--- src/rtl/clock_setup_ctrl.sv ---
`default_nettype none
// ============================================================================
//  Module      : clock_setup_ctrl
//  Description : Setup-mode sequencer for the clock/calendar datapath. Turns
//                debounced mode/up/down button levels into field selects,
//                adjust strobes with auto-repeat, a blink enable and an
//                inactivity timeout back to run mode.
//  Revision    : 1.0 - initial release
// ============================================================================
module clock_setup_ctrl #(
    parameter int HOLD_MS    = 500,
    parameter int REPEAT_MS  = 100,
    parameter int TIMEOUT_MS = 10000,
    parameter int BLINK_MS   = 250
) (
    input  logic       clk,
    input  logic       rst,          // asynchronous, active low
    input  logic       tick_ms,
    input  logic       btn_mode,
    input  logic       btn_up,
    input  logic       btn_down,
    output logic       display,
    output logic       setup_year,
    output logic       setup_month,
    output logic       setup_day,
    output logic       setup_hour,
    output logic       setup_min,
    output logic       tick,
    output logic       inc_dec,
    output logic [2:0] field,
    output logic       blink
);

    localparam int RPT_MAX = (HOLD_MS > REPEAT_MS) ? HOLD_MS : REPEAT_MS;
    localparam int RW      = $clog2(RPT_MAX + 1);
    localparam int TW      = $clog2(TIMEOUT_MS + 1);
    localparam int BW      = $clog2(BLINK_MS + 1);

    typedef enum logic [2:0] {
        RUN     = 3'd0,
        S_YEAR  = 3'd1,
        S_MONTH = 3'd2,
        S_DAY   = 3'd3,
        S_HOUR  = 3'd4,
        S_MIN   = 3'd5
    } state_t;

    typedef enum logic {
        RPT_HOLD   = 1'b0,
        RPT_REPEAT = 1'b1
    } rpt_t;

    state_t        st_q, st_d;
    rpt_t          rpt_mode_q, rpt_mode_d;
    logic [RW-1:0] rpt_cnt_q, rpt_cnt_d, rpt_inc;
    logic [TW-1:0] to_cnt_q, to_cnt_d;
    logic [BW-1:0] blk_cnt_q, blk_cnt_d, blk_inc;
    logic [BW-1:0] force_q, force_d;
    logic          phase_q, phase_d;
    logic          mode_prev_q, up_prev_q, dn_prev_q;

    logic          display_q, display_d;
    logic [4:0]    setup_q, setup_d;     // {year, month, day, hour, min}
    logic          tick_q, tick_d;
    logic          inc_q, inc_d;
    logic          blink_q, blink_d;

    logic          mode_rise, up_rise, dn_rise, any_rise, timeout;

    assign mode_rise = btn_mode & ~mode_prev_q;
    assign up_rise   = btn_up   & ~up_prev_q;
    assign dn_rise   = btn_down & ~dn_prev_q;
    assign any_rise  = mode_rise | up_rise | dn_rise;

    assign rpt_inc = (rpt_cnt_q == {RW{1'b1}}) ? rpt_cnt_q : rpt_cnt_q + 1'b1;
    assign blk_inc = (blk_cnt_q == {BW{1'b1}}) ? blk_cnt_q : blk_cnt_q + 1'b1;

    // Next-state, counter and output decode for the whole sequencer
    always_comb begin
        st_d       = st_q;
        rpt_mode_d = rpt_mode_q;
        rpt_cnt_d  = rpt_cnt_q;
        to_cnt_d   = to_cnt_q;
        blk_cnt_d  = blk_cnt_q;
        force_d    = force_q;
        phase_d    = phase_q;
        tick_d     = 1'b0;
        inc_d      = inc_q;
        timeout    = 1'b0;

        if (st_q == RUN) begin
            // Adjust buttons are ignored in run mode
            if (mode_rise) begin
                st_d = S_YEAR;
            end
        end else begin
            // Inactivity timer: only edges restart it, held levels do not
            if (any_rise) begin
                to_cnt_d = '0;
            end else if (tick_ms) begin
                to_cnt_d = (to_cnt_q == {TW{1'b1}}) ? to_cnt_q : to_cnt_q + 1'b1;
            end
            timeout = (to_cnt_d >= TW'(TIMEOUT_MS));

            // Free-running blink phase plus the post-adjust hold-on window
            if (tick_ms) begin
                if (blk_inc >= BW'(BLINK_MS)) begin
                    blk_cnt_d = '0;
                    phase_d   = ~phase_q;
                end else begin
                    blk_cnt_d = blk_inc;
                end
                if (force_q != '0) begin
                    force_d = force_q - 1'b1;
                end
            end

            if (mode_rise) begin
                // Mode edge wins over any adjust activity in the same cycle
                case (st_q)
                    S_YEAR:  st_d = S_MONTH;
                    S_MONTH: st_d = S_DAY;
                    S_DAY:   st_d = S_HOUR;
                    S_HOUR:  st_d = S_MIN;
                    default: st_d = RUN;
                endcase
                rpt_cnt_d  = '0;
                rpt_mode_d = RPT_HOLD;
            end else if (timeout) begin
                st_d       = RUN;
                rpt_cnt_d  = '0;
                rpt_mode_d = RPT_HOLD;
            end else if (btn_up && btn_down) begin
                rpt_cnt_d  = '0;
                rpt_mode_d = RPT_HOLD;
            end else if (up_rise || dn_rise) begin
                tick_d     = 1'b1;
                inc_d      = up_rise;
                rpt_cnt_d  = '0;
                rpt_mode_d = RPT_HOLD;
            end else if (btn_up || btn_down) begin
                if (tick_ms) begin
                    if (rpt_mode_q == RPT_HOLD && rpt_inc >= RW'(HOLD_MS)) begin
                        tick_d     = 1'b1;
                        inc_d      = btn_up;
                        rpt_cnt_d  = '0;
                        rpt_mode_d = RPT_REPEAT;
                    end else if (rpt_mode_q == RPT_REPEAT && rpt_inc >= RW'(REPEAT_MS)) begin
                        tick_d     = 1'b1;
                        inc_d      = btn_up;
                        rpt_cnt_d  = '0;
                    end else begin
                        rpt_cnt_d  = rpt_inc;
                    end
                end
            end else begin
                rpt_cnt_d  = '0;
                rpt_mode_d = RPT_HOLD;
            end

            if (tick_d) begin
                force_d = BW'(BLINK_MS);
            end
        end

        // Leaving (or staying in) run mode parks every timer
        if (st_d == RUN) begin
            rpt_cnt_d  = '0;
            rpt_mode_d = RPT_HOLD;
            to_cnt_d   = '0;
            blk_cnt_d  = '0;
            force_d    = '0;
            phase_d    = 1'b0;
        end

        display_d = (st_d != RUN);
        blink_d   = (st_d != RUN) && (phase_d || (force_d != '0));
        case (st_d)
            S_YEAR:  setup_d = 5'b01111;
            S_MONTH: setup_d = 5'b10111;
            S_DAY:   setup_d = 5'b11011;
            S_HOUR:  setup_d = 5'b11101;
            S_MIN:   setup_d = 5'b11110;
            default: setup_d = 5'b11111;
        endcase
    end

    // State, counters, edge-detect history and registered outputs
    always_ff @(posedge clk or negedge rst) begin
        if (!rst) begin
            st_q        <= RUN;
            rpt_mode_q  <= RPT_HOLD;
            rpt_cnt_q   <= '0;
            to_cnt_q    <= '0;
            blk_cnt_q   <= '0;
            force_q     <= '0;
            phase_q     <= 1'b0;
            mode_prev_q <= 1'b0;
            up_prev_q   <= 1'b0;
            dn_prev_q   <= 1'b0;
            display_q   <= 1'b0;
            setup_q     <= 5'b11111;
            tick_q      <= 1'b0;
            inc_q       <= 1'b1;
            blink_q     <= 1'b0;
        end else begin
            st_q        <= st_d;
            rpt_mode_q  <= rpt_mode_d;
            rpt_cnt_q   <= rpt_cnt_d;
            to_cnt_q    <= to_cnt_d;
            blk_cnt_q   <= blk_cnt_d;
            force_q     <= force_d;
            phase_q     <= phase_d;
            mode_prev_q <= btn_mode;
            up_prev_q   <= btn_up;
            dn_prev_q   <= btn_down;
            display_q   <= display_d;
            setup_q     <= setup_d;
            tick_q      <= tick_d;
            inc_q       <= inc_d;
            blink_q     <= blink_d;
        end
    end

    assign display     = display_q;
    assign setup_year  = setup_q[4];
    assign setup_month = setup_q[3];
    assign setup_day   = setup_q[2];
    assign setup_hour  = setup_q[1];
    assign setup_min   = setup_q[0];
    assign tick        = tick_q;
    assign inc_dec     = inc_q;
    assign field       = st_q;
    assign blink       = blink_q;

endmodule
`default_nettype wire

--- config.mk ---
export PLATFORM = ihp-sg13g2
export DESIGN_NAME = clock_setup_ctrl
export DESIGN_NICKNAME = d
export VERILOG_FILES = /design/src/rtl/clock_setup_ctrl.sv
export SDC_FILE = /design/constraint.sdc
export NUM_CORES = 1
export LEC_CHECK = 0
export ABC_AREA = 1
export BUFFER_PORTS_ARGS = -buffer_cell sg13g2_buf_2
export CAP_MARGIN = 5
export CORE_UTILIZATION = 48
export DETAILED_ROUTE_END_ITERATION = 8
export HOLD_SLACK_MARGIN = 0.1
export PLACE_DENSITY_LB_ADDON = 0.25
export SYNTH_ARGS = -nofsm -noshare
export SYNTH_HDL_FRONTEND = slang
export SYNTH_SLANG_ARGS = --single-unit
--- constraint.sdc ---
create_clock -name clk -period 5.4 [get_ports clk]
set_clock_uncertainty 0.05 [all_clocks]
set_input_delay 0 -clock clk [delete_from_list [all_inputs] [get_ports clk]]
set_output_delay 0 -clock clk [all_outputs]
set_load 0.005 [all_outputs]
# After elaboration in Yosys (flattened, before gate mapping)
# Index checks and enable logic that the tools add are counted.
# word_totals
out_inout_bits	12
inputBits	6
elab_cells	133
ff_bits	56
# classes
mux	61
order_cmp	4
bitwise	14
n_eq_ne	15
n_addsub	4
n_reduce_logical	20
# op_table
op	n
$mux W9	11
$mux W14	6
$mux W8	10
$mux W1	28
$pmux W5 S5	1
$reduce_bool A8 Y1	2
$add A14 B1 Y14 const B	1
$eq A14 B14 Y1 const B	1
$ge A14 B14 Y1 const B	1
$eq A3 B2 Y1 const B	4
$mux W3	4
$pmux W3 S4	1
$add A9 B1 Y9 const B	1
$eq A3 B3 Y1 const B	3
$eq A9 B9 Y1 const B	1
$ge A9 B7 Y1 const B	1
$ge A9 B9 Y1 const B	1
$not A1 Y1	9
$add A8 B1 Y8 const B	1
$eq A8 B8 Y1 const B	1
$ge A8 B8 Y1 const B	1
$sub A8 B1 Y8 const B	1
$ne A7 B5 Y1 const B	1
$ne A7 B6 Y1 const B	1
12 further kinds	26

# Depth between registers and ports, before layout
# Gate-level depths: netlist of run 1.
# logic_depth
word_depth	19
depth_mapped	22

# Worst setup path after synthesis of run 1
# No wires, ideal clock.
# synth_timing
path_kind	register to register
start	reg to_cnt_q[0]
end	reg rpt_cnt_q[3]
t_arrival_ns	1.740
slack_ns	3.484
required_time_ns	5.224
setup_ns	0.126
n_path_buf	1
stages_incl_launch_ff	18
path_cell_list	dfrbpq_1 -> nand3_1 -> nor3_2 -> nand3_1 -> nor2_2 -> nand3_1 -> nand2_1 -> nand2_2 -> nor3_2 -> nand2_2 -> nand2_2 -> nand3_1 -> nor3_2 -> nand2_1 -> nand2_2 -> nand2_2 -> buf_8 -> o21ai_1
# synth_via
elab_chain_len	12
elab_cells_between_ends	18
cone_classes	add/sub: 1; order compare: 1; eq/ne: 3; mux: 11; reduce/logical: 2
# synth_rtl
item	line_no	text
start, declared	56	logic [TW-1:0] to_cnt_q, to_cnt_d;
start signal, assigned	210	to_cnt_q <= to_cnt_d;
$add A14 B1 Y14 / $eq A14 B14 Y1 (equally long branches)	101	to_cnt_d = (to_cnt_q == {TW{1'b1}}) ? to_cnt_q : to_cnt_q + 1'b1;
$mux W14	101	
$mux W14 (*)	100	end else if (tick_ms) begin
$mux W14 (*)	98	if (any_rise) begin
$mux W14 (*)	91	if (st_q == RUN) begin
$ge A14 B14 Y1 (*)	103	timeout = (to_cnt_d >= TW'(TIMEOUT_MS));
$mux W3	129	end else if (timeout) begin
$mux W3	118	if (mode_rise) begin
$mux W3	91	
$logic_not A3 Y1	167	if (st_d == RUN) begin
$ne A7 B6 Y1 (no source line) / $ne A2 B1 Y1 (equally long branches)	-	
$reduce_and A2 Y1 (no source line)	-	
end signal, assigned	209	rpt_cnt_q <= rpt_cnt_d;
end, declared	55	logic [RW-1:0] rpt_cnt_q, rpt_cnt_d, rpt_inc;
# Mark *: on every way between the ends. The rest lies on a longest branch, timed or not. The select of a mux whose other input is x is not followed.
# A chain may end at the register's enable or synchronous reset.

# Worst setup path after layout of run 1
# layout_timing
start	reg to_cnt_q[4]
end	reg rpt_cnt_q[0]
# layout_via
elab_chain_len	12
elab_cells_between_ends	18
cone_classes	add/sub: 1; order compare: 1; eq/ne: 3; mux: 11; reduce/logical: 2
# layout_rtl
item	line_no	text
$add A14 B1 Y14 / $eq A14 B14 Y1 (equally long branches)	101	
$mux W14	101	
$mux W14 (*)	100	
$mux W14 (*)	98	
$mux W14 (*)	91	
$ge A14 B14 Y1 (*)	103	
$mux W3 (*)	129	
$mux W3 (*)	118	
$mux W3 (*)	91	
named net st_d[1]	53	state_t st_q, st_d;
$logic_not A3 Y1 (*)	167	
$ne A7 B6 Y1 (no source line) / $ne A2 B1 Y1 (equally long branches)	-	
$reduce_and A2 Y1 (no source line)	-	
# Mark *: on every way through the listed nets, which the timed path passes. The rest lies on a longest branch. The select of a mux whose other input is x is not followed.

==> results_tabular.tex, run 1 <==
\begin{tabular}{lr}
\hline
Metric & Value \\
\hline
\multicolumn{2}{l}{\textbf{Global route}} \\
\quad Global-route wire length before repair & 15390 µm \\
\quad Initial antenna violation count & 0 \\
\quad Global Route Usage Sum & 6.144\% \\
\quad Pin count of the biggest net entering global routing & 9 \\
\quad Via count of the first global-routing pass & 2856 \\
\quad Total overflow reported by the global router & 0 \\
\multicolumn{2}{l}{\textbf{Flow run}} \\
\quad Max capacitance violation total & 0 \\
\multicolumn{2}{l}{\textbf{Worst setup path}} \\
\quad WP data arrival & 2.64 ns \\
\quad Number of cells on the worst reg-to-reg path & 24 \\
\quad Buffers plus inverters on the worst setup path & 5 \\
\quad Critical-path cell list & nand2\_1 -> nor2\_1 -> nand2\_1 -> nor2\_1 -> nand4\_1 -> buf\_1 -> inv\_1 -> a21oi\_1 -> nor2\_1 -> nand3\_1 -> nand2\_2 -> nand2\_2 -> nand3\_1 -> nand2\_2 -> nor2\_2 -> nand2\_2 -> buf\_1 -> nand2\_1 -> nand2\_2 -> nand2\_2 -> buf\_1 -> inv\_1 -> nand2\_1 -> nand2\_1 \\
\quad WP data required & 5.47 ns \\
\quad Critical path depth in cells & 24 \\
\quad Highest cell delay on the worst timing path & 0.23 ns \\
\quad Flop2flop setup slack & 2.84 ns \\
\quad CP Class & reg2reg \\
\quad Reg-to-reg startpoint & to\_cnt\_q[4] \\
\quad Largest delay contributor family on the critical path & simple AND/OR/NAND/NOR gates \\
\quad Setup crit end kind & flip-flop \\
\quad CP max stage cell & sg13g2\_dfrbpq\_1 \\
\quad Type of origin of the critical path & flip-flop \\
\quad Cell repeated most along the worst path & sg13g2\_nand2\_2 \\
\quad CP max FO & 8 \\
\quad End of the worst register-to-register path & rpt\_cnt\_q[0] \\
\multicolumn{2}{l}{\textbf{Cells and area}} \\
\quad Synthesis-to-finish area growth & 6.945\% \\
\quad Final std cells w/o fill & 477 \\
\quad Most frequent cells in the layout & 86 x sg13g2\_nand2\_1, 64 x sg13g2\_inv\_1, 56 x sg13g2\_dfrbpq\_1 \\
\quad Most common cell after layout, fill and taps aside & sg13g2\_nand2\_1 \\
\quad Share of post-route cells with drive strength above 1 & 10.06\% \\
\quad Final core occ & 53.80\% \\
\quad Count of inserted antenna diode cells & 0 \\
\quad Final net count & 485 \\
\multicolumn{2}{l}{\textbf{Min path}} \\
\quad Worst hold path endpoint & to\_cnt\_q[12] \\
\quad Hold Path Origin & tick\_ms \\
\quad Hold path cells & 5 \\
\quad Class of the tightest hold or removal check & in2reg \\
\multicolumn{2}{l}{\textbf{Timing}} \\
\quad Max-slew violation count & 0 \\
\quad Least-Margin Pin Slew & 0.2440 ns \\
\quad Hold Slack & 0.1467 ns \\
\quad Setup total negative slack & 0 ns \\
\quad Highest Clock Rate & 0.3899 GHz \\
\quad Minimum period implied by the final worst setup slack & 2.565 ns \\
\quad Relative max-transition margin & 90.27\% \\
\quad RSZ-0062 raised after global routing & no \\
\quad Final critical-path share of the clock period & 47.49\% \\
\quad Max-fanout violation count & 0 \\
\quad Number of setup violations in the final report & 0 \\
\quad Number of failing hold endpoints at the final stage & 0 \\
\multicolumn{2}{l}{\textbf{Detailed routing}} \\
\quad Drt wl/cell & 18.96 µm \\
\quad Vias per cell & 5.656 \\
\quad Length of routed wiring on Metal2 & 4987 µm \\
\quad Iteration count of the initial detailed-routing pass & 4 \\
\quad Detail Route Metal3 WL & 3924 µm \\
\quad DRC violation total after the first TritonRoute iteration & 165 \\
\quad Vias after detailed routing & 2698 \\
\quad Total length of routed wires & 9046 µm \\
\quad Remaining number of nets flagged by the antenna check after routing & 0 \\
\quad Metal4 layer wire length in the routed design & 134 µm \\
\quad DRC violations left & 0 \\
\multicolumn{2}{l}{\textbf{Synth}} \\
\quad Cell area after technology mapping & 5879 µm² \\
\quad Total nets after synthesis & 441 \\
\quad Area share of the largest cell type after synthesis & 46.67\% \\
\quad Distinct cell type count after synthesis & 28 \\
\quad Synth area leaders & sg13g2\_dfrbpq\_1 47\%, sg13g2\_nand2\_1 11\%, sg13g2\_o21ai\_1 6.3\% \\
\quad Synthesized instance count & 435 \\
\quad Share of synthesized area occupied by flip-flops and latches & 46.67\% \\
\quad Mean instance size in the synthesized netlist & 13.51 µm² \\
\quad Number of flip-flops and latches in the synthesized netlist & 56 \\
\quad Synth Warn \# & 1 \\
\quad Dominant cell type by area after synthesis & sg13g2\_dfrbpq\_1 \\
\multicolumn{2}{l}{\textbf{Die}} \\
\quad Row count & 28 \\
\quad Width of the die & 145.7 µm \\
\quad Core outline area & 11680 µm² \\
\quad Tap cell count & 0 \\
\quad Io pins & 18 \\
\quad Effective utilization at floorplan & 50.31\% \\
\quad Die outline area & 21220 µm² \\
\quad Height of the die & 145.7 µm \\
\multicolumn{2}{l}{\textbf{Clock network}} \\
\quad Root buf cell & sg13g2\_buf\_4 \\
\quad Clock Sinks & 56 \\
\quad Clock tree from TritonCTS & built \\
\quad Largest buffer count on any clock path & 2 \\
\quad Quantity of gates resized following cts & 0 \\
\quad Clock H-tree levels & 3 \\
\quad Clock transition at path regs & 0.05 ns \\
\quad Later-pin clock latency in the skew report & 0.24 ns \\
\quad Number of buffers inserted during clock tree synthesis & 9 \\
\multicolumn{2}{l}{\textbf{Outcome}} \\
\quad Outcome & finished clean \\
\multicolumn{2}{l}{\textbf{Placed design}} \\
\quad Total of buffers placed on input and output ports & 17 \\
\quad Routability cong. & 0.4610 \\
\quad Number of cells in the design after placement & 464 \\
\quad Detail Placement HPWL & 7032 µm \\
\multicolumn{2}{l}{\textbf{Power}} \\
\quad Power density normalized to cell area & 183.5 nW/µm² \\
\quad Peak VDD IR & 2.970 mV \\
\quad Final Power & 1.153 mW \\
\quad Static leakage & 361.1 nW \\
\hline
\end{tabular}
[final cells by class]
cell class | instances | area, µm²
Inverter | 67 | 370.1
Fill cell | 679 | 5398
Timing Repair Buffer | 40 | 357.4
Sequential cell | 56 | 2743
Multi-Input combinational cell | 305 | 2685
Clock buffer | 9 | 130.6
[worst max-delay path by stage]
| stage | from | endpoint |
|---|---|---|
| floorplan | to_cnt_q[0] | rpt_cnt_q[3] |
| global placement | to_cnt_q[4] | blk_cnt_q[0] |
| detailed placement | to_cnt_q[4] | rpt_cnt_q[0] |
| CTS | to_cnt_q[4] | rpt_cnt_q[0] |
| global route | to_cnt_q[4] | rpt_cnt_q[8] |
| finish | to_cnt_q[4] | rpt_cnt_q[0] |
[tightest hold or removal path: cells and delay by family]
family,cells,cell delay (ns)
and+or+nand+nor,2,0.14
AOI/OAI and AO/OA,2,0.15
buffers and inverters,1,0.10
[kinds of logic (layout without fill, tap and decap cells)]
logic type	Yosys count	count (layout)	share of synthesized area (%)
buffers and inverters	74	116	7.654
flip-flops	56	56	46.67
AND/OR/NAND/NOR	225	225	31.79
XOR/XNOR	12	12	2.963
multiplexers	1	1	0.3086
AO/OA/AOI/OAI	67	67	10.62
[through the flow]
step / area (µm²) / worst slack [ns]
after floorplan: 5879 / 3.484
after global placement: 6091 / 2.873
after detailed placement: 6091 / 2.831
after CTS: 6287 / 2.812
after global routing: 6287 / 2.494
final: 6287 / 2.835
[synth_stat cells]
cell	number
sg13g2_a21oi_1	21
sg13g2_a221oi_1	2
sg13g2_a22oi_1	3
sg13g2_and3_1	1
sg13g2_buf_1	2
sg13g2_buf_2	3
sg13g2_buf_4	1
sg13g2_buf_8	1
sg13g2_dfrbpq_1	56
sg13g2_inv_1	64
sg13g2_inv_2	3
sg13g2_mux2_1	1
sg13g2_nand2_1	86
sg13g2_nand2_2	11
sg13g2_nand2b_1	11
sg13g2_nand3_1	31
sg13g2_nand3b_1	3
sg13g2_nand4_1	4
sg13g2_nor2_1	51
sg13g2_nor2_2	4
sg13g2_nor2b_1	11
sg13g2_nor2b_2	1
sg13g2_nor3_1	7
sg13g2_nor3_2	3
sg13g2_nor4_1	1
sg13g2_o21ai_1	41
sg13g2_xnor2_1	11
sg13g2_xor2_1	1
[what timing repair did]
action                    4_1_cts  5_1_grt
hold endpoints to repair       12        0
setup buffers                   0        0
hold buffers                    4        0
[power breakdown]
part           switching, mW  total, mW  internal, mW
clock network         0.0873      0.149        0.0616
registers             0.0323      0.700         0.668
logic                  0.186      0.304         0.118
total                  0.305       1.15         0.848
[sequential cells by signal (all words and copies together), names as in the netlist]
| name | count |
|---|---|
| inc_dec | 1 |
| display | 1 |
| setup_q | 5 |
| blk_cnt_q | 8 |
| force_q | 8 |
| up_prev_q | 1 |
| phase_q | 1 |
| dn_prev_q | 1 |
| field | 3 |
| rpt_cnt_q | 9 |
| to_cnt_q | 14 |
| blink | 1 |
| rpt_mode_q | 1 |
| tick | 1 |
| mode_prev_q | 1 |
[per-layer routing]
metal / part of all wire [%] / track usage [%] / vias to the layer above
Metal1: - / - / 1509
Metal2: 55 / 15.63 / 1167
Metal3: 43 / 9.660 / 22
Metal4: 1.5 / 0 / 0
Metal5: 0 / 0 / -
(Power assumes the default switching activity.)
==> run 2, diff against run 1 <==
- clock period: 5.4 -> 2.1 ns (I/O delays scaled with it)
==> results_tabular.tex, run 2 (synthesis gave the netlist of run 1 again) <==
\begin{tabular}{lr}
\hline
Metric & Value \\
\hline
\multicolumn{2}{l}{\textbf{Clock network}} \\
\quad Clock transition at path regs & 0.05 ns (about the same) \\
\quad Root buf cell & sg13g2\_buf\_4 \\
\quad Number of buffers inserted during clock tree synthesis & 9 (unchanged) \\
\quad Clock Sinks & 56 (unchanged) \\
\quad Largest buffer count on any clock path & 2 (unchanged) \\
\quad Later-pin clock latency in the skew report & 0.23 ns (about the same) \\
\quad Clock tree from TritonCTS & built \\
\quad Clock H-tree levels & 3 (unchanged) \\
\multicolumn{2}{l}{\textbf{Die}} \\
\quad Row count & 28 (unchanged) \\
\quad Tap cell count & 0 (unchanged) \\
\quad Width of the die & 145.7 µm (unchanged) \\
\quad Io pins & 18 (unchanged) \\
\quad Effective utilization at floorplan & 50.31\% (unchanged) \\
\quad Die outline area & 21220 µm² (unchanged) \\
\quad Height of the die & 145.7 µm (unchanged) \\
\quad Core outline area & 11680 µm² (unchanged) \\
\multicolumn{2}{l}{\textbf{Cells and area}} \\
\quad Fillers & 649 (-4.4\%) \\
\quad Final std cells w/o fill & 543 (+14\%) \\
\quad Most frequent cells in the layout & 75 x sg13g2\_nand2\_1, 71 x sg13g2\_buf\_1, 61 x sg13g2\_inv\_1 \\
\quad Largest reg by FF count & to\_cnt\_q \\
\quad Flip-flop count of the largest register after layout & 14 (unchanged) \\
\quad Synthesis-to-finish area growth & 19.26\% \\
\quad Final net count & 551 (+14\%) \\
\quad Largest registers & to\_cnt\_q x14, rpt\_cnt\_q x9 \\
\quad Count of inserted antenna diode cells & 0 (unchanged) \\
\quad Final non-filler cell area & 7011 µm² (+12\%) \\
\quad Share of post-route cells with drive strength above 1 & 16.94\% (+6.9 points) \\
\quad Most common cell after layout, fill and taps aside & sg13g2\_nand2\_1 \\
\multicolumn{2}{l}{\textbf{Global route}} \\
\quad Global Route Usage Sum & 6.561\% (+0.42 points) \\
\quad Via count of the first global-routing pass & 2932 (+2.7\%) \\
\quad Pin count of the biggest net entering global routing & 9 (unchanged) \\
\quad Total overflow reported by the global router & 0 (unchanged) \\
\quad Initial antenna violation count & 0 (unchanged) \\
\quad Global-route wire length before repair & 16470 µm (+7.0\%) \\
\multicolumn{2}{l}{\textbf{Worst setup path}} \\
\quad Critical-path cell list & nand3\_1 -> nor3\_2 -> nand3\_1 -> nor2\_2 -> nand3\_1 -> nand2\_1 -> nand2\_2 -> nor3\_2 -> nand2\_2 -> nand2\_2 -> nand3\_1 -> nor3\_2 -> nand3\_1 -> buf\_4 -> nor2b\_1 -> nand2\_1 -> o21ai\_1 \\
\quad End of the worst register-to-register path & rpt\_cnt\_q[2] \\
\quad Flop2flop setup slack & -0.10 ns (-2.94 ns) \\
\quad CP max stage cell & sg13g2\_dfrbpq\_2 \\
\quad Type of origin of the critical path & flip-flop \\
\quad CP Class & reg2reg \\
\quad CP max FO & 8 (unchanged) \\
\quad Setup crit end kind & flip-flop \\
\quad Reg-to-reg startpoint & to\_cnt\_q[0] \\
\quad Number of cells on the worst reg-to-reg path & 17 (-29\%) \\
\quad Highest cell delay on the worst timing path & 0.20 ns (-0.03 ns) \\
\quad WP data arrival & 2.26 ns (-0.38 ns) \\
\quad WP data required & 2.16 ns (-3.31 ns) \\
\quad Cell repeated most along the worst path & sg13g2\_nand3\_1 \\
\multicolumn{2}{l}{\textbf{Power}} \\
\quad Power density normalized to cell area & 453.0 nW/µm² (+150\%) \\
\quad Final Power & 3.176 mW (+180\%) \\
\quad Peak VDD IR & 6.304 mV (+110\%) \\
\quad Static leakage & 324.9 nW (-10\%) \\
\multicolumn{2}{l}{\textbf{Placed design}} \\
\quad Routability cong. & 0.4619 (+0.20\%) \\
\quad Placed inst area & 6256 µm² (+2.7\%) \\
\quad Total of buffers placed on input and output ports & 17 (unchanged) \\
\quad Number of cells in the design after placement & 482 (+3.9\%) \\
\quad Detail Placement HPWL & 7291 µm (+3.7\%) \\
\multicolumn{2}{l}{\textbf{Outcome}} \\
\quad Outcome & finished, violations left \\
\quad Violations in the final reports & setup timing \\
\multicolumn{2}{l}{\textbf{Detailed routing}} \\
\quad DRC violation total after the first TritonRoute iteration & 156 (-5.5\%) \\
\quad Remaining number of nets flagged by the antenna check after routing & 0 (unchanged) \\
\quad Vias per cell & 5.628 (-0.50\%) \\
\quad DRC violations left & 0 (unchanged) \\
\quad Total length of routed wires & 10300 µm (+14\%) \\
\quad Vias after detailed routing & 3056 (+13\%) \\
\quad Drt wl/cell & 18.97 µm (about the same) \\
\quad Iteration count of the initial detailed-routing pass & 4 (unchanged) \\
\multicolumn{2}{l}{\textbf{Timing}} \\
\quad Max-fanout violation count & 0 (unchanged) \\
\quad Relative max-transition margin & 90.17\% (-0.094 points) \\
\quad Number of setup violations in the final report & 25 (+25) \\
\quad Max-slew violation count & 0 (unchanged) \\
\quad Hold Slack & 0.1753 ns (+0.02857 ns) \\
\quad RSZ-0062 raised after global routing & yes \\
\quad Minimum period implied by the final worst setup slack & 2.202 ns (-0.3624 ns) \\
\quad Highest Clock Rate & 0.4541 GHz (+16\%) \\
\quad Post-route setup slack & -0.1023 ns (-2.938 ns) \\
\quad Least-Margin Pin Slew & 0.2464 ns (+0.002360 ns) \\
\quad Final critical-path share of the clock period & 104.9\% (+57 points) \\
\quad Number of failing hold endpoints at the final stage & 0 (unchanged) \\
\multicolumn{2}{l}{\textbf{Min path}} \\
\quad Worst hold path endpoint & force\_q[0] \\
\quad Class of the tightest hold or removal check & in2reg \\
\quad Hold path cells & 5 (unchanged) \\
\quad Hold Path Origin & tick\_ms \\
\multicolumn{2}{l}{\textbf{Flow run}} \\
\quad Max capacitance violation total & 0 (unchanged) \\
\hline
\end{tabular}
## run 2: area by class of cell
type,count,area [µm²],area share (%)
Inverter,67,379.2,5.409
Timing Repair Buffer,106,961.6,13.72
Sequential cell,56,2745,39.16
Multi-Input combinational cell,305,2794,39.86
Clock buffer,9,130.6,1.863
## run 2: per-layer routing
layer   wire length, µm  global-route usage [%]
Metal2             5532                   17.29
Metal3             4344                   9.759
Metal4              421                  0.1299
Metal5                0                       0
## run 2: worst max path at each step
| stage | slack, ns | endpoint | cells past startpoint | startpoint |
|---|---|---|---|---|
| 4_1_cts | 0.004 | blink | 17 | rpt_cnt_q[1] |
| 2_1_floorplan | 0.18 | rpt_cnt_q[3] | 17 | to_cnt_q[0] |
| 6_report | -0.10 | rpt_cnt_q[2] | 17 | to_cnt_q[0] |
| 3_3_place_gp | 0.04 | blink | 16 | rpt_cnt_q[0] |
| 5_1_grt | -0.28 | rpt_cnt_q[0] | 17 | to_cnt_q[0] |
| 3_5_place_dp | -0.03 | blink | 20 | to_cnt_q[2] |
## run 2: timing repair
item | CTS | global route
gates cloned | 0 | 0
setup buffers | 2 | 46
hold endpoints to repair | 11 | 0
pin swaps | 1 | 32
hold buffers | 5 | 0
setup endpoints to repair | 23 | 42
gates resized for setup | 3 | 43
## run 2: critical path, delay by kind of cell (launching register included)
kind	cells	cell delay [ns]
and+or+nand+nor	15	1.66
DFF	1	0.20
buffers and inverters	1	0.13
AOI/OAI and AO/OA	1	0.04
## run 2: where the power goes
| group | switching [mW] | total (mW) | internal (mW) |
|---|---|---|---|
| Sequential | 0.0837 | 1.80 | 1.72 |
| Combinational | 0.548 | 1.00 | 0.452 |
| Clock | 0.215 | 0.373 | 0.158 |
| Total | 0.846 | 3.18 | 2.33 |
## run 2: per-stage QoR
stage	TNS [ns]	util, %	setup WS [ns]
after floorplan	0	-	0.1839
after global placement	0	53.54	0.03965
after detailed placement	-0.03794	53.54	-0.03331
after CTS	0	55.54	0.004145
after global routing	-7.847	60.00	-0.2819
final	-1.113	60.00	-0.1023
==> run 3, diff against run 2 <==
- CELL_PAD_IN_SITES_DETAIL_PLACEMENT: not set -> 1
- CELL_PAD_IN_SITES_GLOBAL_PLACEMENT: not set -> 1
- CORE_ASPECT_RATIO: not set -> 1.75
- CORE_UTILIZATION: 48 -> 43
- PLACE_DENSITY: not set -> 0.76
- PLACE_DENSITY_LB_ADDON: 0.25 -> not set
==> results_tabular.tex, run 3 (synthesis gave the netlist of run 1 again) <==
\begin{tabular}{lr}
\hline
Metric & Value \\
\hline
\multicolumn{2}{l}{\textbf{Clock network}} \\
\quad Clock transition at path regs & 0.03 ns (-0.02 ns) \\
\quad Number of buffers inserted during clock tree synthesis & 9 (unchanged) \\
\quad Clock Sinks & 56 (unchanged) \\
\quad Largest buffer count on any clock path & 2 (unchanged) \\
\quad Root buf cell & sg13g2\_buf\_8 \\
\quad Clock tree from TritonCTS & built \\
\quad Later-pin clock latency in the skew report & 0.18 ns (-0.05 ns) \\
\quad Clock H-tree levels & 3 (unchanged) \\
\multicolumn{2}{l}{\textbf{Timing}} \\
\quad Number of failing hold endpoints at the final stage & 0 (unchanged) \\
\quad Least-Margin Pin Slew & 0.2508 ns (+0.004416 ns) \\
\quad Final critical-path share of the clock period & 101.3\% (-3.6 points) \\
\quad Max-slew violation count & 0 (unchanged) \\
\quad Highest Clock Rate & 0.4700 GHz (+3.5\%) \\
\quad RSZ-0062 raised after global routing & yes \\
\quad Post-route setup slack & -0.02764 ns (+0.07464 ns) \\
\quad Relative max-transition margin & 90.00\% (-0.18 points) \\
\quad Minimum period implied by the final worst setup slack & 2.128 ns (-0.07464 ns) \\
\quad Number of setup violations in the final report & 7 (-72\%) \\
\quad Max-fanout violation count & 0 (unchanged) \\
\multicolumn{2}{l}{\textbf{Worst setup path}} \\
\quad Critical Path Source & to\_cnt\_q[0] \\
\quad Flop2flop setup slack & -0.03 ns (+0.07 ns) \\
\quad Buffers plus inverters on the worst setup path & 3 (+2) \\
\quad Critical-path cell list & nand3\_1 -> nor3\_2 -> buf\_2 -> nand4\_1 -> nand2\_1 -> nand2\_2 -> nor2\_1 -> nor2\_1 -> nand3\_1 -> nand2\_2 -> nand2\_2 -> nand3\_1 -> nor3\_2 -> nand2\_1 -> nand2\_2 -> nand2\_2 -> buf\_8 -> buf\_2 -> o21ai\_1 \\
\quad CP Class & reg2reg \\
\quad Cell repeated most along the worst path & sg13g2\_nand2\_2 \\
\quad Highest cell delay on the worst timing path & 0.19 ns (about the same) \\
\quad Number of cells on the worst reg-to-reg path & 19 (+2) \\
\quad CP max stage cell & sg13g2\_dfrbpq\_2 \\
\quad Reg-to-reg startpoint & to\_cnt\_q[0] \\
\quad Timing endpoint of the critical path & rpt\_cnt\_q[3] \\
\quad Setup crit end kind & flip-flop \\
\quad Type of origin of the critical path & flip-flop \\
\quad WP data required & 2.10 ns (-0.06 ns) \\
\quad End of the worst register-to-register path & rpt\_cnt\_q[3] \\
\quad Largest delay contributor family on the critical path & simple AND/OR/NAND/NOR gates \\
\quad CP max FO & 4 (-4) \\
\quad Critical path depth in cells & 19 (+2) \\
\quad WP data arrival & 2.13 ns (-0.13 ns) \\
\multicolumn{2}{l}{\textbf{Cells and area}} \\
\quad Most common cell after layout, fill and taps aside & sg13g2\_nand2\_1 \\
\quad Final net count & 543 (-1.5\%) \\
\quad Synthesis-to-finish area growth & 22.28\% \\
\quad Most frequent cells in the layout & 67 x sg13g2\_nand2\_1, 59 x sg13g2\_inv\_1, 51 x sg13g2\_dfrbpq\_1, 51 x sg13g2\_buf\_1, 41 x sg13g2\_o21ai\_1 \\
\quad Flip-flop count of the largest register after layout & 14 (unchanged) \\
\quad Share of post-route cells with drive strength above 1 & 23.18\% (+6.2 points) \\
\quad Largest registers & to\_cnt\_q x14, rpt\_cnt\_q x9 \\
\quad Largest reg by FF count & to\_cnt\_q \\
\quad Final core occ & 54.13\% (-5.9 points) \\
\quad Final non-filler cell area & 7189 µm² (+2.5\%) \\
\quad Count of inserted antenna diode cells & 0 (unchanged) \\
\multicolumn{2}{l}{\textbf{Placed design}} \\
\quad Placed inst area & 6354 µm² (+1.6\%) \\
\quad Total of buffers placed on input and output ports & 17 (unchanged) \\
\quad Routability cong. & 0.4704 (+1.8\%) \\
\quad Detail Placement HPWL & 9352 µm (+28\%) \\
\multicolumn{2}{l}{\textbf{Flow run}} \\
\quad Max capacitance violation total & 0 (unchanged) \\
\multicolumn{2}{l}{\textbf{Die}} \\
\quad Width of the die & 123.4 µm (-15\%) \\
\quad Effective utilization at floorplan & 44.26\% (-6.0 points) \\
\quad Die outline area & 23400 µm² (+10\%) \\
\quad Tap cell count & 0 (unchanged) \\
\quad Height of the die & 189.7 µm (+30\%) \\
\quad Io pins & 18 (unchanged) \\
\quad Core outline area & 13280 µm² (+14\%) \\
\quad Row count & 40 (+43\%) \\
\multicolumn{2}{l}{\textbf{Outcome}} \\
\quad Violations in the final reports & setup timing \\
\quad Outcome & finished, violations left \\
\multicolumn{2}{l}{\textbf{Detailed routing}} \\
\quad Metal4 layer wire length in the routed design & 364 µm (-14\%) \\
\quad Iteration count of the initial detailed-routing pass & 4 (unchanged) \\
\quad Detail Route Metal3 WL & 3931 µm (-9.5\%) \\
\quad Vias per cell & 5.821 (+3.4\%) \\
\quad DRC violations left & 0 (unchanged) \\
\quad Length of routed wiring on Metal2 & 8085 µm (+46\%) \\
\quad Vias after detailed routing & 3114 (+1.9\%) \\
\quad Drt wl/cell & 23.14 µm (+22\%) \\
\quad Remaining number of nets flagged by the antenna check after routing & 0 (unchanged) \\
\quad DRC violation total after the first TritonRoute iteration & 152 (-2.6\%) \\
\quad Total length of routed wires & 12380 µm (+20\%) \\
\multicolumn{2}{l}{\textbf{Global route}} \\
\quad Total overflow reported by the global router & 0 (unchanged) \\
\quad Pin count of the biggest net entering global routing & 9 (unchanged) \\
\quad Via count of the first global-routing pass & 3011 (+2.7\%) \\
\quad Global-route wire length before repair & 18860 µm (+15\%) \\
\quad Global Route Usage Sum & 7.213\% (+0.65 points) \\
\quad Initial antenna violation count & 0 (unchanged) \\
\multicolumn{2}{l}{\textbf{Power}} \\
\quad Peak VDD IR & 3.581 mV (-43\%) \\
\quad Power density normalized to cell area & 487.4 nW/µm² (+7.6\%) \\
\quad Static leakage & 363.7 nW (+12\%) \\
\multicolumn{2}{l}{\textbf{Min path}} \\
\quad Class of the tightest hold or removal check & in2reg \\
\hline
\end{tabular}
-- run 3: metrics by stage --
stage / TNS (ns) / std cells / setup slack [ns] / hold WS (ns) / total power, mW
floorplan: 0 / 435 / 0.1839 / -0.01777 / 2.375
global placement: 0 / 495 / 0.02921 / 0.04883 / 2.689
detailed placement: -0.1175 / 495 / -0.02481 / 0.05355 / 2.721
CTS: -0.005184 / 510 / -0.005184 / 0.1894 / 3.300
global route: -4.878 / 535 / -0.2071 / 0.2394 / 3.686
finish: -0.05664 / 535 / -0.02764 / 0.2183 / 3.504
-- run 3: repair_timing --
item / CTS / global route
pin swaps: 1 / 27
endpoints found under the setup margin: 16 / 38
hold buffers: 4 / 0
setup buffers: 2 / 25
resized for setup: 2 / 76
endpoints found under the hold margin: 7 / 0
-- run 3: layout make-up --
class / instances / area [µm²]
Clock buffer: 9 / 212.3
Multi-Input combinational cell: 305 / 2849
Timing Repair Buffer: 98 / 985.2
Fill cell: 965 / 6093
Sequential cell: 56 / 2752
Inverter: 67 / 390.1
-- run 3: how the worst min path moves through the flow --
stage,from,end,slack [ns],cells past startpoint
2_1_floorplan,btn_down,dn_prev_q,-0.02,0
3_3_place_gp,btn_mode,mode_prev_q,0.05,1
3_5_place_dp,btn_mode,mode_prev_q,0.05,1
4_1_cts,tick_ms,to_cnt_q[3],0.19,7
5_1_grt,btn_mode,mode_prev_q,0.24,2
6_report,tick_ms,to_cnt_q[0],0.22,6
-- run 3: worst register-to-register path, delay by kind of cell (launching register included) --
| kind | cells | stage delay [ns] |
|---|---|---|
| buf+inv | 3 | 0.31 |
| flops | 1 | 0.19 |
| simple gates | 15 | 1.37 |
| compound gates | 1 | 0.09 |
-- run 3: per-layer routing --
metal   global-route usage (%)  share of wire [%]
Metal2                   23.18                 65
Metal3                   7.771                 32
Metal5                       0                  0
Metal4                       0                2.9
-- run 3: power by group --
| part | total [mW] | switching, mW | internal (mW) |
|---|---|---|---|
| logic | 1.12 | 0.609 | 0.506 |
| registers | 1.82 | 0.0906 | 1.73 |
| clock network | 0.571 | 0.255 | 0.315 |
